--- src/rtl/memory_read_req_id_queue_if.sv ---
// rtl/memory_read_req_id_queue_if.sv - push, AR-head and retire signals of the read-request ID queue
interface memory_read_req_id_queue_if #(
  parameter int ID_WIDTH   = 2,
  parameter int ADDR_WIDTH = 32
);
  logic                  push;
  logic [ADDR_WIDTH-1:0] pushAddr;
  logic [ID_WIDTH-1:0]   pushId;
  logic                  full;
  logic                  headValid;
  logic                  headReady;
  logic [ADDR_WIDTH-1:0] headAddr;
  logic [ID_WIDTH-1:0]   headId;
  logic                  retire;
  logic [ID_WIDTH-1:0]   retireId;
  logic [ID_WIDTH:0]     count;
  logic                  empty;

  modport master (
    output push, pushAddr, headReady, retire, retireId,
    input  pushId, full, headValid, headAddr, headId, count, empty
  );

  modport slave (
    input  push, pushAddr, headReady, retire, retireId,
    output pushId, full, headValid, headAddr, headId, count, empty
  );
endinterface

--- src/rtl/memory_read_req_id_queue.sv ---
// rtl/memory_read_req_id_queue.sv - read-request buffer allocating AXI read IDs; optional MEMORY_READ_REQ_ID_QUEUE_BYPASS_EN
module memory_read_req_id_queue #(
  parameter int ID_WIDTH   = 2,
  parameter int ADDR_WIDTH = 32
) (
  input logic                       clk,
  input logic                       rst,
  memory_read_req_id_queue_if.slave port
);
  localparam int ENTRY_NUM = 2**ID_WIDTH;

  // An ID is PENDING when neither free nor issued.
  logic [ENTRY_NUM-1:0]  free_q;
  logic [ENTRY_NUM-1:0]  issued_q;
  logic [ADDR_WIDTH-1:0] addr_q [ENTRY_NUM];
  logic [ID_WIDTH-1:0]   fifo_q [ENTRY_NUM];
  logic [ID_WIDTH-1:0]   head_ptr;
  logic [ID_WIDTH-1:0]   tail_ptr;
  logic [ID_WIDTH:0]     fifo_cnt;
  logic [ID_WIDTH:0]     count_q;

  logic [ID_WIDTH-1:0]   alloc_id;
  logic                  full;
  logic                  fifo_empty;
  logic                  push_ok;
  logic                  pop;
  logic                  fifo_wr;
  logic                  retire_ok;
  logic                  bypass_take;

  always_comb begin
    alloc_id = '0;
    for (int i = ENTRY_NUM - 1; i >= 0; i--) begin
      if (free_q[i]) alloc_id = ID_WIDTH'(i);
    end
  end

  assign full       = ~|free_q;
  assign fifo_empty = (fifo_cnt == '0);
  assign push_ok    = port.push && !full;
  assign retire_ok  = port.retire && issued_q[port.retireId];

  always_comb begin
    port.headValid = !fifo_empty;
    port.headId    = fifo_q[head_ptr];
    port.headAddr  = addr_q[fifo_q[head_ptr]];
    bypass_take    = 1'b0;
`ifdef MEMORY_READ_REQ_ID_QUEUE_BYPASS_EN
    if (fifo_empty && push_ok) begin
      port.headValid = 1'b1;
      port.headId    = alloc_id;
      port.headAddr  = port.pushAddr;
      bypass_take    = port.headReady;
    end
`endif
  end

  // Only real FIFO entries pop; a bypassed request never enters the FIFO.
  assign pop     = !fifo_empty && port.headReady;
  assign fifo_wr = push_ok && !bypass_take;

  assign port.pushId = alloc_id;
  assign port.full   = full;
  assign port.count  = count_q;
  assign port.empty  = (count_q == '0);

  always_ff @(posedge clk) begin
    if (!rst) begin
      free_q   <= '1;
      issued_q <= '0;
      head_ptr <= '0;
      tail_ptr <= '0;
      fifo_cnt <= '0;
      count_q  <= '0;
    end else begin
      if (push_ok) begin
        free_q[alloc_id] <= 1'b0;
        if (bypass_take) issued_q[alloc_id] <= 1'b1;
      end
      if (fifo_wr) tail_ptr <= tail_ptr + ID_WIDTH'(1);
      if (pop) begin
        issued_q[port.headId] <= 1'b1;
        head_ptr              <= head_ptr + ID_WIDTH'(1);
      end
      if (retire_ok) begin
        free_q[port.retireId]   <= 1'b1;
        issued_q[port.retireId] <= 1'b0;
      end
      fifo_cnt <= fifo_cnt + (ID_WIDTH+1)'(fifo_wr) - (ID_WIDTH+1)'(pop);
      count_q  <= count_q + (ID_WIDTH+1)'(push_ok) - (ID_WIDTH+1)'(retire_ok);
    end
  end

  always_ff @(posedge clk) begin
    if (push_ok) addr_q[alloc_id] <= port.pushAddr;
    if (fifo_wr) fifo_q[tail_ptr] <= alloc_id;
  end

  always_ff @(posedge clk) begin
    if (rst && port.retire) begin
      retire_legal: assert (issued_q[port.retireId])
        else $warning("retire of id %0d ignored: id not issued", port.retireId);
    end
  end
endmodule

--- src/flat_wrapper.sv ---
// flat-port wrapper written by rule: the top's interface ports become plain ports
module memory_read_req_id_queue_flat 
#(
  parameter int ID_WIDTH   = 2,
  parameter int ADDR_WIDTH = 32
)
  (clk, rst, port_push, port_pushAddr, port_headReady, port_retire, port_retireId, port_pushId, port_full, port_headValid, port_headAddr, port_headId, port_count, port_empty);
  memory_read_req_id_queue_if #(.ID_WIDTH(ID_WIDTH), .ADDR_WIDTH(ADDR_WIDTH)) port_i ();
  input logic clk;
  input logic rst;
  input wire logic [$bits(port_i.push)-1:0] port_push;
  input wire logic [$bits(port_i.pushAddr)-1:0] port_pushAddr;
  input wire logic [$bits(port_i.headReady)-1:0] port_headReady;
  input wire logic [$bits(port_i.retire)-1:0] port_retire;
  input wire logic [$bits(port_i.retireId)-1:0] port_retireId;
  output wire logic [$bits(port_i.pushId)-1:0] port_pushId;
  output wire logic [$bits(port_i.full)-1:0] port_full;
  output wire logic [$bits(port_i.headValid)-1:0] port_headValid;
  output wire logic [$bits(port_i.headAddr)-1:0] port_headAddr;
  output wire logic [$bits(port_i.headId)-1:0] port_headId;
  output wire logic [$bits(port_i.count)-1:0] port_count;
  output wire logic [$bits(port_i.empty)-1:0] port_empty;
  assign port_i.push = port_push;
  assign port_i.pushAddr = port_pushAddr;
  assign port_i.headReady = port_headReady;
  assign port_i.retire = port_retire;
  assign port_i.retireId = port_retireId;
  assign port_pushId = port_i.pushId;
  assign port_full = port_i.full;
  assign port_headValid = port_i.headValid;
  assign port_headAddr = port_i.headAddr;
  assign port_headId = port_i.headId;
  assign port_count = port_i.count;
  assign port_empty = port_i.empty;
  memory_read_req_id_queue #(.ID_WIDTH(ID_WIDTH), .ADDR_WIDTH(ADDR_WIDTH)) u_core (.clk(clk), .rst(rst), .port(port_i));
endmodule
--- config.mk ---
export PLATFORM = ihp-sg13g2
export DESIGN_NAME = memory_read_req_id_queue_flat
export DESIGN_NICKNAME = d
export VERILOG_FILES = /design/src/rtl/memory_read_req_id_queue_if.sv /design/src/rtl/memory_read_req_id_queue.sv /design/src/flat_wrapper.sv
export SDC_FILE = /design/constraint.sdc
export NUM_CORES = 1
export LEC_CHECK = 0
export BUFFER_PORTS_ARGS = -buffer_cell sg13g2_buf_2
export CAP_MARGIN = 30
export CELL_PAD_IN_SITES_DETAIL_PLACEMENT = 1
export CELL_PAD_IN_SITES_GLOBAL_PLACEMENT = 2
export CORE_ASPECT_RATIO = 1.75
export CORE_MARGIN = 25
export CORE_UTILIZATION = 48
export CTS_CLUSTER_SIZE = 6
export DETAILED_ROUTE_END_ITERATION = 10
export GPL_TIMING_DRIVEN = 0
export PLACE_DENSITY = 0.92
export SETUP_SLACK_MARGIN = 0.5
export SYNTH_ARGS = -nofsm -noshare
export SYNTH_HDL_FRONTEND = slang
export SYNTH_SLANG_ARGS = --single-unit
--- constraint.sdc ---
create_clock -name clk -period 2.01 [get_ports clk]
set_clock_uncertainty 0.1 [all_clocks]
set_input_delay 0.1005 -clock clk [delete_from_list [all_inputs] [get_ports clk]]
set_output_delay 0.1005 -clock clk [all_outputs]
set_load 0.005 [all_outputs]
[After elaboration in Yosys (flattened, before gate mapping)]
Memory sizes are Yosys's and may differ from the RTL's. A register that Yosys moved wholly into a read port is not among the register bits.
Index checks and enable logic that the tools add are counted.
Word-level totals
  bits in registers: 18
  bits in writable memories: 136
  output and inout port bits: 42
  word-level logic and storage cells: 60
  memories: 2
Memories
  u_core.addr_q: words 4, width 32, rd ports 1, clocked after Yosys merged registers in 0, write ports 1, line memory_read_req_id_queue.sv:15  | logic [ADDR_WIDTH-1:0] addr_q [ENTRY_NUM];
  u_core.fifo_q: words 4, width 2, rd ports 1, clocked after Yosys merged registers in 1, write ports 1, line memory_read_req_id_queue.sv:16  | logic [ID_WIDTH-1:0] fifo_q [ENTRY_NUM];
Operators by class
  $add $sub $neg: 6
  magnitude comparators: 6
  muxes and demuxes: 23
  bitwise gates (word level): 6
  reduce and logical (&&, ||, !) cells: 11
Operators by type and width (count)
  $mux 4: 7
  $mux 2: 6
  $lt 2x3->1 const B: 3
  $and 4x4->4: 2
  $not 4->4: 2
  $or 4x4->4: 2
  $add 3x1->3: 2
  $demux 1 s2: 3
  $ge 2x1->1 const B: 3
  $logic_and 1x1->1: 6
  $logic_not 3->1: 2
  $mux 1: 6
  $sub 3x1->3: 2
  $add 2x1->2 const B: 2
  $reduce_or 4->1: 1
  $bmux 1 s2: 1
  $logic_not 1->1: 2

[Logic depth before layout (Yosys ltp)]
Gate-level depths: netlist of run 1.
  depth in word-level cells: 14
  gate-level depth with buffers: 7

[Worst setup path after synthesis of run 1]
OpenSTA, ideal clock, no wires.
  path kind: flip-flop to output port
  start point: register with a tool-made name
  end point: output port_headAddr[10]
  data arrival time: 0.884 ns
  data required time: 1.809 ns
  setup slack: 0.926 ns
  cell stages (with the launch flop): 5
  path buffers: 2
  cell sequence: dfrbpq_1 mux4_1 buf_4 buf_8 mux4_1
RTL lines
  to (decl): line flat_wrapper.sv:19  | output wire logic [$bits(port_i.headAddr)-1:0] port_headAddr;

==> metrics.txt, run 1 <==
share of layout cells above drive strength 1 between 20% and 30%; Vias 4726; root buffer cell buf_8; DRT antenna net count 0; Worst Reg2Reg Path Length in Cells 9; total track usage 7.88%; Clock Tree Buf Depth 3; Final Routed Wirelength 26.4 mm; Fillers 1355; count of state elements after synthesis 156; pre-CTS setup slack -125 ps; GR Overflow Total 0; Crit-path slowest cell mux4_1; # DRC 0; Setup violations, final 0; number of cell rows 56; LEAKAGE around 610 nW; clock power share 34.7%; vias in the first global route between 5000 and 6000; Worst Hold Class primary input to flip-flop; clk slew on worst S/H paths 30 ps; Multi-input gate area 4710 um^2; H-tree depth 5; Slew Viols, Final 0; # IOs 81; Die Span Y 266 um; Max stage delay on crit path 240 ps; delay-heaviest family, CP buffers and inverters; fin crit share between 80% and 90%; Core Area roughly 26000 um^2; Pre-antenna DRT Iters 4; Cells after Synth 459; Sequential Power Share 50.9%; maximum vdd ir drop 14.7 mV; violations in the final reports max-fanout violations; RR Endpoint u_core.issued_q[1]; Crit Path Max Fanout 6; GPL Wtd Cong 0.501; hold endpoint u_core.fifo_cnt[0]; number of buffers created by CTS 49; sequential area share after synthesis 59.5%; nets 857; setup TNS 0 ps; Sw Pwr 1.75 mW; Rel. slew slack 88.0%; Worst Hold Depth 5; Iteration-0 DRC Markers about 210; Clock Latency Late Sink around 370 ps; RSZ-0062 raised after global routing true; CTS tree built; Sequential Area 7640 um^2; Worst Slack Setup Final 337 ps; syn_area_per_cell 28.0 um^2; max-fanout violation count 1; ANT cells 0; Pwr Density 561 nW/um^2; Synth cell types 32; total power draw 9.89 mW; Die W approximately 170 um; P_int 8.13 mW; pin count of the biggest net entering global routing 17; Final Hold Viols 0; flop2flop setup slack 620 ps; combinational power share 14.3%; die area 46200 um^2; tap cells 0; Metal3 WL post-DR about 10 mm; min-delay src port_push; TritonCTS Sinks 156; WL Metal4 436 um; Post-Syn Area roughly 13000 um^2; Sw Share 17.7%; maxcap violations 0; outcome finished, violations left; Setup CP Type flip-flop to output port; Tmin final around 1700 ps; WL/cell 32.2 um; FMAX 598 MHz; Worst setup EP type output port; CP Buf/Inv Count 5; Avg Vias per Cell 5.76; Worst-Margin Slew 301 ps; port buffer count 78; Crit path arrival time 1470 ps; Syn-to-layout area delta 37.3%; initial antenna violation count 0; first-pass GRT wire length a little over 40 mm; critical path cell sequence mux4_1 -> buf_8 -> buf_16 -> buf_1 -> buf_16 -> mux4_1 -> buf_2; initial core utilization 49.4%; Yosys Warn Count 1; Post-DP HPWL between 15 and 20 mm; startpoint types flip-flop; WL Metal2 15.8 mm; Critical Path RT approximately 1800 ps
==> final cells by class <==
| cell class | instances | area share (%) |
|---|---|---|
| buffer | 27 | 3.09 |
| clock buffer | 49 | 8.53 |
| clock inverter | 4 | 0.124 |
| inverter | 13 | 0.474 |
| multi-input combinational | 262 | 26.7 |
| sequential | 156 | 43.4 |
| tie | 156 | 6.42 |
| timing repair buffer | 153 | 11.3 |
==> flip-flops by register name, summed over array words and instances (netlist names), named ones only <==
signal / flops
u_core.tail_ptr: 2
u_core.free_q: 4
u_core.fifo_cnt: 3
u_core.issued_q: 4
u_core.addr_q: 128
u_core.port.count: 3
u_core.fifo_q: 8
u_core.head_ptr: 2
==> worst max-delay path by stage <==
stage,start,endpoint,cells past startpoint
after floorplan,flip-flop,port_headAddr[10],4
after global placement,flip-flop,port_headAddr[9],5
after detailed placement,flip-flop,port_headAddr[9],7
after CTS,flip-flop,port_headAddr[9],7
after global routing,flip-flop,port_headAddr[9],7
final,flip-flop,port_headAddr[1],7
==> worst min-delay path, stage by stage <==
cell	delay, ps
buf_8	50
buf_1	170
nand2_2	140
a21oi_1	60
nor3_1	40
==> cells by family after synthesis <==
logic type	Yosys count	synth area share, %
flip-flops	156	59.5
AND/OR/NAND/NOR	61	4.32
AO/OA/AOI/OAI	24	1.92
other	1	0.0565
multiplexers	174	30.0
XOR/XNOR	3	0.339
buffers and inverters	40	3.80
==> synth_stat cells <==
cell | n | area (um^2)
nand3_1 | 7 | 63.5
dfrbpq_1 | 156 | 7640
xnor2_1 | 2 | 29.0
buf_8 | 9 | 212
tiehi | 1 | 7.26
a22oi_1 | 1 | 10.8
nand2b_2 | 1 | 14.5
or4_1 | 1 | 14.5
or2_1 | 1 | 9.07
inv_1 | 12 | 65.3
buf_4 | 7 | 102
nand2_1 | 9 | 65.3
nand2_2 | 1 | 10.9
nor3_1 | 6 | 54.4
nand2b_1 | 1 | 9.07
xor2_1 | 1 | 14.5
inv_8 | 1 | 18.1
and3_1 | 3 | 38.1
buf_1 | 5 | 36.3
mux4_1 | 35 | 1330
a21o_1 | 3 | 38.1
buf_2 | 6 | 54.4
nor2_1 | 14 | 102
o21ai_1 | 9 | 81.6
nand4_1 | 5 | 54.4
nor2b_1 | 5 | 45.4
nand3b_1 | 2 | 25.4
mux2_1 | 139 | 2520
a221oi_1 | 3 | 43.5
a21oi_1 | 8 | 72.6
nor2_2 | 2 | 21.8
and2_1 | 3 | 27.2
==> power groups by stage <==
stage               sequential [mW]  clock [mW]  combinational [mW]
finish                         5.03        3.44                1.42
global route                   5.07        3.61                1.53
CTS                            5.03        3.46                1.40
detailed placement             5.06           0                1.19
global placement               5.02           0                1.13
floorplan                      4.98           0               0.811
==> per-stage QoR <==
stage / hold slack [ps] / cells / util (%) / area [um^2]
finish: 128 / 820 / 67.8 / 17600
global route: 152 / 820 / 67.8 / 17600
CTS: 116 / 817 / 67.5 / 17600
detailed placement: 200 / 714 / 57.0 / 14800
global placement: 184 / 692 / 56.4 / 14700
floorplan: 130 / 614 / - / 14000
==> cell usage in the layout (no fill, tap or decap), types with 7 or more instances in the layout <==
cell type	Yosys	layout
inv_1	12	16
buf_16	0	28
tiehi	1	156
nand3_1	7	7
o21ai_1	9	9
nor2_1	14	14
buf_2	6	87
buf_8	9	45
a21oi_1	8	8
mux4_1	35	35
buf_4	7	8
nand2_1	9	9
mux2_1	139	139
buf_1	5	22
dlygate4sd3_1	0	39
dfrbpq_1	156	155
==> layer usage <==
metal | GRT usage, % | share of wire, % | vias to the layer above
Metal1 | - | - | 2431
Metal2 | 22.2 | 60 | 2238
Metal3 | 10.7 | 39 | 57
Metal4 | 0 | 1.6 | 0
Metal5 | 0 | 0 | -
==> repair_timing <==
action                                  4_1_cts  5_1_grt
endpoints found under the setup margin       36       74
hold endpoints to repair                    142        0
setup buffers                                11        3
hold buffers                                 39        0
resized for setup                            50       10
pin swaps                                     0        0
Power figures use the tool's default switching activity.
==> run 2: changes to the inputs <==
--- a/config.mk
+++ b/config.mk
@@ -11,11 +11,11 @@
 export CELL_PAD_IN_SITES_GLOBAL_PLACEMENT = 2
 export CORE_ASPECT_RATIO = 1.75
 export CORE_MARGIN = 25
-export CORE_UTILIZATION = 48
+export CORE_UTILIZATION = 44
 export CTS_CLUSTER_SIZE = 6
 export DETAILED_ROUTE_END_ITERATION = 10
 export GPL_TIMING_DRIVEN = 0
-export PLACE_DENSITY = 0.92
+export PLACE_DENSITY = 0.86
 export SETUP_SLACK_MARGIN = 0.5
 export SYNTH_ARGS = -nofsm -noshare
 export SYNTH_HDL_FRONTEND = slang
==> constraint.sdc (replaced) <==
create_clock -name clk -period 1.7 [get_ports clk]
set_clock_uncertainty 0.1 [all_clocks]
set_input_delay 0.085 -clock clk [delete_from_list [all_inputs] [get_ports clk]]
set_output_delay 0.085 -clock clk [all_outputs]
set_load 0.005 [all_outputs]
==> run 2 against run 1 <==
Net effect: the flow still finishes with violations (max-fanout violations); global-route usage fell by 0.72 points; largest cell class unchanged; total power rose by 19%; non-clock buffer count rose by 40; clock-buffer cell count did not move; first-iteration DRC count fell by 26%; cell area rose by 6.8%; critical endpoint is now port_headAddr[9]; highest routed layer unchanged; register-to-register slack got worse by 200 ps; routed wire length rose by 1.8%.
==> metrics.txt, run 2 (same netlist as run 1, synthesis figures left out) <==
Setup violations, final 0; die area 49400 um^2; Avg Vias per Cell 5.53; Post-Layout Cell Count 860; Sequential Area 7650 um^2; number of buffers created by CTS 49; Finished Core Util 65.6%; vias in the first global route roughly 5400; flop2flop setup slack 420 ps; tap cells 0; Fillers 1540; clk slew on worst S/H paths around 30 ps; share of layout cells above drive strength 1 25.6%; Worst Slack Setup Final 58.0 ps; max-fanout violation count 1; worst setup path end port_headAddr[9]; Tmin final 1640 ps; Vias between 4000 and 5000; maximum vdd ir drop 4.59 mV; port buffer count 78; DRT antenna net count 0; Die Span Y 276 um; nets approximately 900; critical path cell sequence mux4_1 -> buf_8 -> buf_16 -> buf_16 -> buf_16 -> mux4_1 -> buf_2; LEAKAGE between 700 and 800 nW; dpl cells around 710; Multi-input gate area 4770 um^2; WL/cell 31.3 um; Worst path most repeated cell buf_16; Clock Latency Late Sink 360 ps; Worst Hold Depth 5; initial core utilization 44.8%; RR Endpoint u_core.addr_q[3][22]; CP Buf/Inv Count 5; Syn-to-layout area delta 46.6%; Crit-path slowest cell mux4_1; Setup CP Type flip-flop to output port; # IOs 81; Rel. slew slack 91.6%; initial antenna violation count 0; area post-placement 14800 um^2; pre-CTS setup slack -389 ps; Crit Path Max Fanout 8; max FFs per register roughly 130; Iteration-0 DRC Markers 154; minimum hold slack around 140 ps; CTS tree built; GPL Wtd Cong 0.500; root buffer cell buf_8; Pre-antenna DRT Iters 4; Worst setup EP type output port; delay-heaviest family, CP multiplexers; Crit path arrival time 1460 ps; Clock Tree Buf Depth 3; # DRC 0; Pwr Density 628 nW/um^2; WP depth 7; Core Area 28700 um^2; maxcap violations 0; WL Metal2 about 16 mm; Slew Viols, Final 0; H-tree depth 5; total track usage 7.16%; commonest cells after routing, fill and taps aside 156 x tiehi, 154 x dfrbpq_1, 139 x mux2_1, 79 x buf_2, 70 x buf_8; violations in the final reports max-fanout violations; WL Metal4 between 400 and 500 um; RR Startpoint u_core.free_q[0]; Final Routed Wirelength 26.9 mm; fin crit share between 90% and 100%; Critical Path RT ~1500 ps; Worst-Margin Slew 210 ps; Final Hold Viols 0; outcome finished, violations left; Largest Register u_core.addr_q; Worst Reg2Reg Path Length in Cells 9; startpoint types flip-flop; TritonCTS Sinks 156; RSZ-0062 raised after global routing true; Largest regs u_core.addr_q (128), u_core.fifo_q (8); number of cell rows 59; Final Cell Area ~19000 um^2; GR Overflow Total 0; setup TNS 0 ps; Metal3 WL post-DR 10.2 mm; leading cell type in the layout, fill and taps excluded tiehi; first-pass GRT wire length 39.6 mm; Max stage delay on crit path 250 ps; Die W 179 um; pin count of the biggest net entering global routing 17; Post-DP HPWL 18.4 mm; ANT cells 0; FMAX 609 MHz; total power draw 11.8 mW; Worst Hold Class primary input to flip-flop
-- run 2: cell types whose count changed in the layout (fill, tap and decap cells not counted), moves of 3 or more --
cell	previous run	this run
buf_8	45	70
buf_16	28	39
buf_1	22	31
buf_2	87	79
nor3_1	5	1
nor3_2	1	5
buf_4	8	11
nor2_1	14	11
nor2_2	2	5
nor2b_1	5	2
nor2b_2	0	3
-- run 2: power by group --
part | switching (mW) | total [mW] | internal, mW
sequential | 0.226 | 5.95 | 5.72
combinational | 0.587 | 1.81 | 1.22
clock | 1.26 | 4.06 | 2.79
total | 2.07 | 11.8 | 9.74
-- run 2: worst min path at each step --
stage	start	to	slack [ps]
global placement	u_core.issued_q[0]	u_core.issued_q[0]	190
floorplan	port_pushAddr[10]	u_core.addr_q[2][10]	110
detailed placement	u_core.issued_q[3]	u_core.issued_q[3]	200
CTS	port_push	u_core.port.count[0]	130
finish	port_push	u_core.port.count[0]	140
global route	port_push	u_core.port.count[0]	170
-- run 2: final cells by class --
cell class | count | share of cell area (%)
tie cells | 156 | 6.02
clock inverters | 4 | 0.116
multi-input cells | 262 | 25.4
clock buffers | 49 | 7.99
plain buffers | 27 | 3.70
repair buffers | 193 | 15.7
flip-flops and latches | 156 | 40.6
inverters | 13 | 0.444
-- run 2: what timing repair did --
| action | in CTS | in global routing |
|---|---|---|
| pin swaps | 7 | 12 |
| hold buffers | 39 | 0 |
| cloned | 0 | 0 |
| resized for setup | 87 | 63 |
| endpoints found under the setup margin | 144 | 143 |
| hold endpoints to repair | 144 | 0 |
| setup buffers | 30 | 24 |
-- run 2: worst reg2reg max path, stage by stage (launching register included) --
cell and delay, ps:
dfrbpq_2 190, buf_8 80, buf_8 70, buf_8 70, nor2_2 70, and3_1 160, buf_8 110, buf_16 80
buf_16 80, mux2_1 160
-- run 2: routing by layer --
metal,vias to the layer above,GRT usage (%),part of all wire [%]
Metal5,-,0,0
Metal4,0,0,1.5
Metal3,40,10.3,38
Metal2,2216,19.2,61
Metal1,2504,-,-
==> run 3: changes to the inputs <==
--- a/config.mk
+++ b/config.mk
@@ -15,7 +15,7 @@
 export CTS_CLUSTER_SIZE = 6
 export DETAILED_ROUTE_END_ITERATION = 10
 export GPL_TIMING_DRIVEN = 0
-export PLACE_DENSITY = 0.86
+export PLACE_DENSITY = 0.9
 export SETUP_SLACK_MARGIN = 0.5
 export SYNTH_ARGS = -nofsm -noshare
 export SYNTH_HDL_FRONTEND = slang
==> run 3 against run 2 <==
Net effect: the run still ends with max-fanout violations unresolved; sequential cell count is the same; setup slack lost 39 ps; combinational power grew 5%; critical path depth is the same; routed wire length grew 11%; register-to-register slack lost 150 ps; cell area grew 1.5%; total power grew 1.2%; via count grew 6.1%; global-route usage grew 0.49 points; sequential share of layout area shrank 0.60 points; largest power group unchanged.
==> metrics.txt, run 3 (same netlist as run 1, synthesis figures left out) <==
share of layout cells above drive strength 1 26.3%; port buffer count 78; area post-placement around 15000 um^2; Pwr Density ~630 nW/um^2; fin crit share a little over nine tenths; Crit-path slowest cell mux4_1; number of cell rows 59; CTS tree built; max-fanout violation count 1; setup TNS 0 ps; LEAKAGE between 700 and 800 nW; Worst Hold Class primary input to flip-flop; Worst setup EP type output port; first-pass GRT wire length roughly 42 mm; Fillers 1546; pin count of the biggest net entering global routing 17; violations in the final reports max-fanout violations; WL/cell ~34 um; Post-DP HPWL 19.1 mm; GPL Wtd Cong 0.490; leading cell type in the layout, fill and taps excluded tiehi; tap cells 0; Metal3 WL post-DR 10.9 mm; TritonCTS Sinks 156; nets 916; Worst path most repeated cell buf_16; Crit Path Max Fanout 8; clk slew on worst S/H paths 30 ps; commonest cells after routing, fill and taps aside 156 x tiehi, 155 x dfrbpq_1, 139 x mux2_1, 89 x buf_2, 68 x buf_8; maximum vdd ir drop 4.69 mV; Sequential Area 7640 um^2; ANT cells 0; Slew Viols, Final 0; Die W roughly 180 um; flop2flop setup slack 270 ps; outcome finished, violations left; Worst-Margin Slew 232 ps; root buffer cell buf_8; Crit path arrival time 1500 ps; RSZ-0062 raised after global routing true; Largest Register u_core.addr_q; initial antenna violation count 0; Clock Tree Buf Depth 3; Syn-to-layout area delta 48.7%; Core Area 28700 um^2; Critical Path RT 1510 ps; die area 49400 um^2; Setup CP Type flip-flop to output port; maxcap violations 0; Die Span Y 276 um; DRT antenna net count 0; Vias 5051; FMAX ~600 MHz; WL Metal4 a little over 500 um; vias in the first global route 5478; Iteration-0 DRC Markers between 150 and 200; startpoint types flip-flop; Largest regs u_core.addr_q (128), u_core.fifo_q (8); Clock Latency Late Sink 370 ps; Final Routed Wirelength 30.0 mm; # IOs 81; # DRC 0; Avg Vias per Cell 5.75; Setup violations, final 0; Final Hold Viols 0; Pre-antenna DRT Iters 4; total track usage ~7.7%; WL Metal2 ~19 mm; H-tree depth 5; critical path cell sequence mux4_1 -> buf_8 -> buf_16 -> buf_16 -> buf_16 -> mux4_1 -> buf_2; Tmin final approximately 1700 ps; number of buffers created by CTS just under 50; Max stage delay on crit path 260 ps; max FFs per register 128; initial core utilization roughly 45%; GR Overflow Total 0; Multi-input gate area roughly 4800 um^2; Rel. slew slack 90.7%; Final Cell Area 19100 um^2
run 3: cell count changes in the layout (fill, tap and decap cells not counted), moves of 2 or more:
cell	change
buf_2	+10
buf_4	-2
buf_8	-2
a21oi_1	-2
buf_16	+4
a21oi_2	+2
buf_1	+8
run 3: cell type report:
| cell class | count | area share (%) |
|---|---|---|
| inverter | 13 | 0.437 |
| clock buffer | 49 | 7.88 |
| tie | 156 | 5.93 |
| timing repair buffer | 212 | 17.1 |
| sequential | 156 | 40.0 |
| clock inverter | 4 | 0.114 |
| buffer | 27 | 3.50 |
| multi-input combinational | 262 | 25.1 |
run 3: stage by stage:
| step | util (%) | hold slack [ps] | power (mW) | std cells | setup WS (ps) |
|---|---|---|---|---|---|
| after floorplan | - | 114 | 6.85 | 614 | 631 |
| after global placement | 51.1 | 189 | 7.28 | 692 | 402 |
| after detailed placement | 51.7 | 204 | 7.39 | 714 | -378 |
| after CTS | 62.8 | 117 | 11.8 | 846 | 24.0 |
| after global routing | 66.6 | 131 | 12.3 | 879 | -53.7 |
| final | 66.6 | 155 | 12.0 | 879 | 18.8 |
run 3: critical path: cells and delay by family (launching register included):
| kind | cells | cell delay [ps] |
|---|---|---|
| buf+inv | 5 | 430 |
| flops | 1 | 210 |
| mux | 2 | 490 |
run 3: worst paths after layout:
check                                        start                 end  cells past startpoint
worst max-delay path                     flip-flop    port_headAddr[7]                      7
worst min-delay path                     port_push  u_core.fifo_cnt[0]                      5
worst max register to register    u_core.free_q[0]    u_core.free_q[2]                     14
worst min register to register  u_core.issued_q[1]  u_core.issued_q[1]                      2
run 3: metal layers:
layer,part of all wire [%],GRT usage (%)
Metal5,0,0
Metal4,1.7,0.0896
Metal3,36,10.4
Metal2,62,21.3
run 3: timing repair:
action / CTS / global route
pin swaps: 7 / 21
setup buffers: 39 / 33
hold buffers: 40 / 0
setup endpoints to repair: 147 / 157
hold endpoints to repair: 144 / 0
gates resized for setup: 88 / 78
run 3: power by group:
group	internal [mW]	total [mW]	switching (mW)
clock network	2.80	4.10	1.30
logic	1.26	1.90	0.635
registers	5.72	5.96	0.237
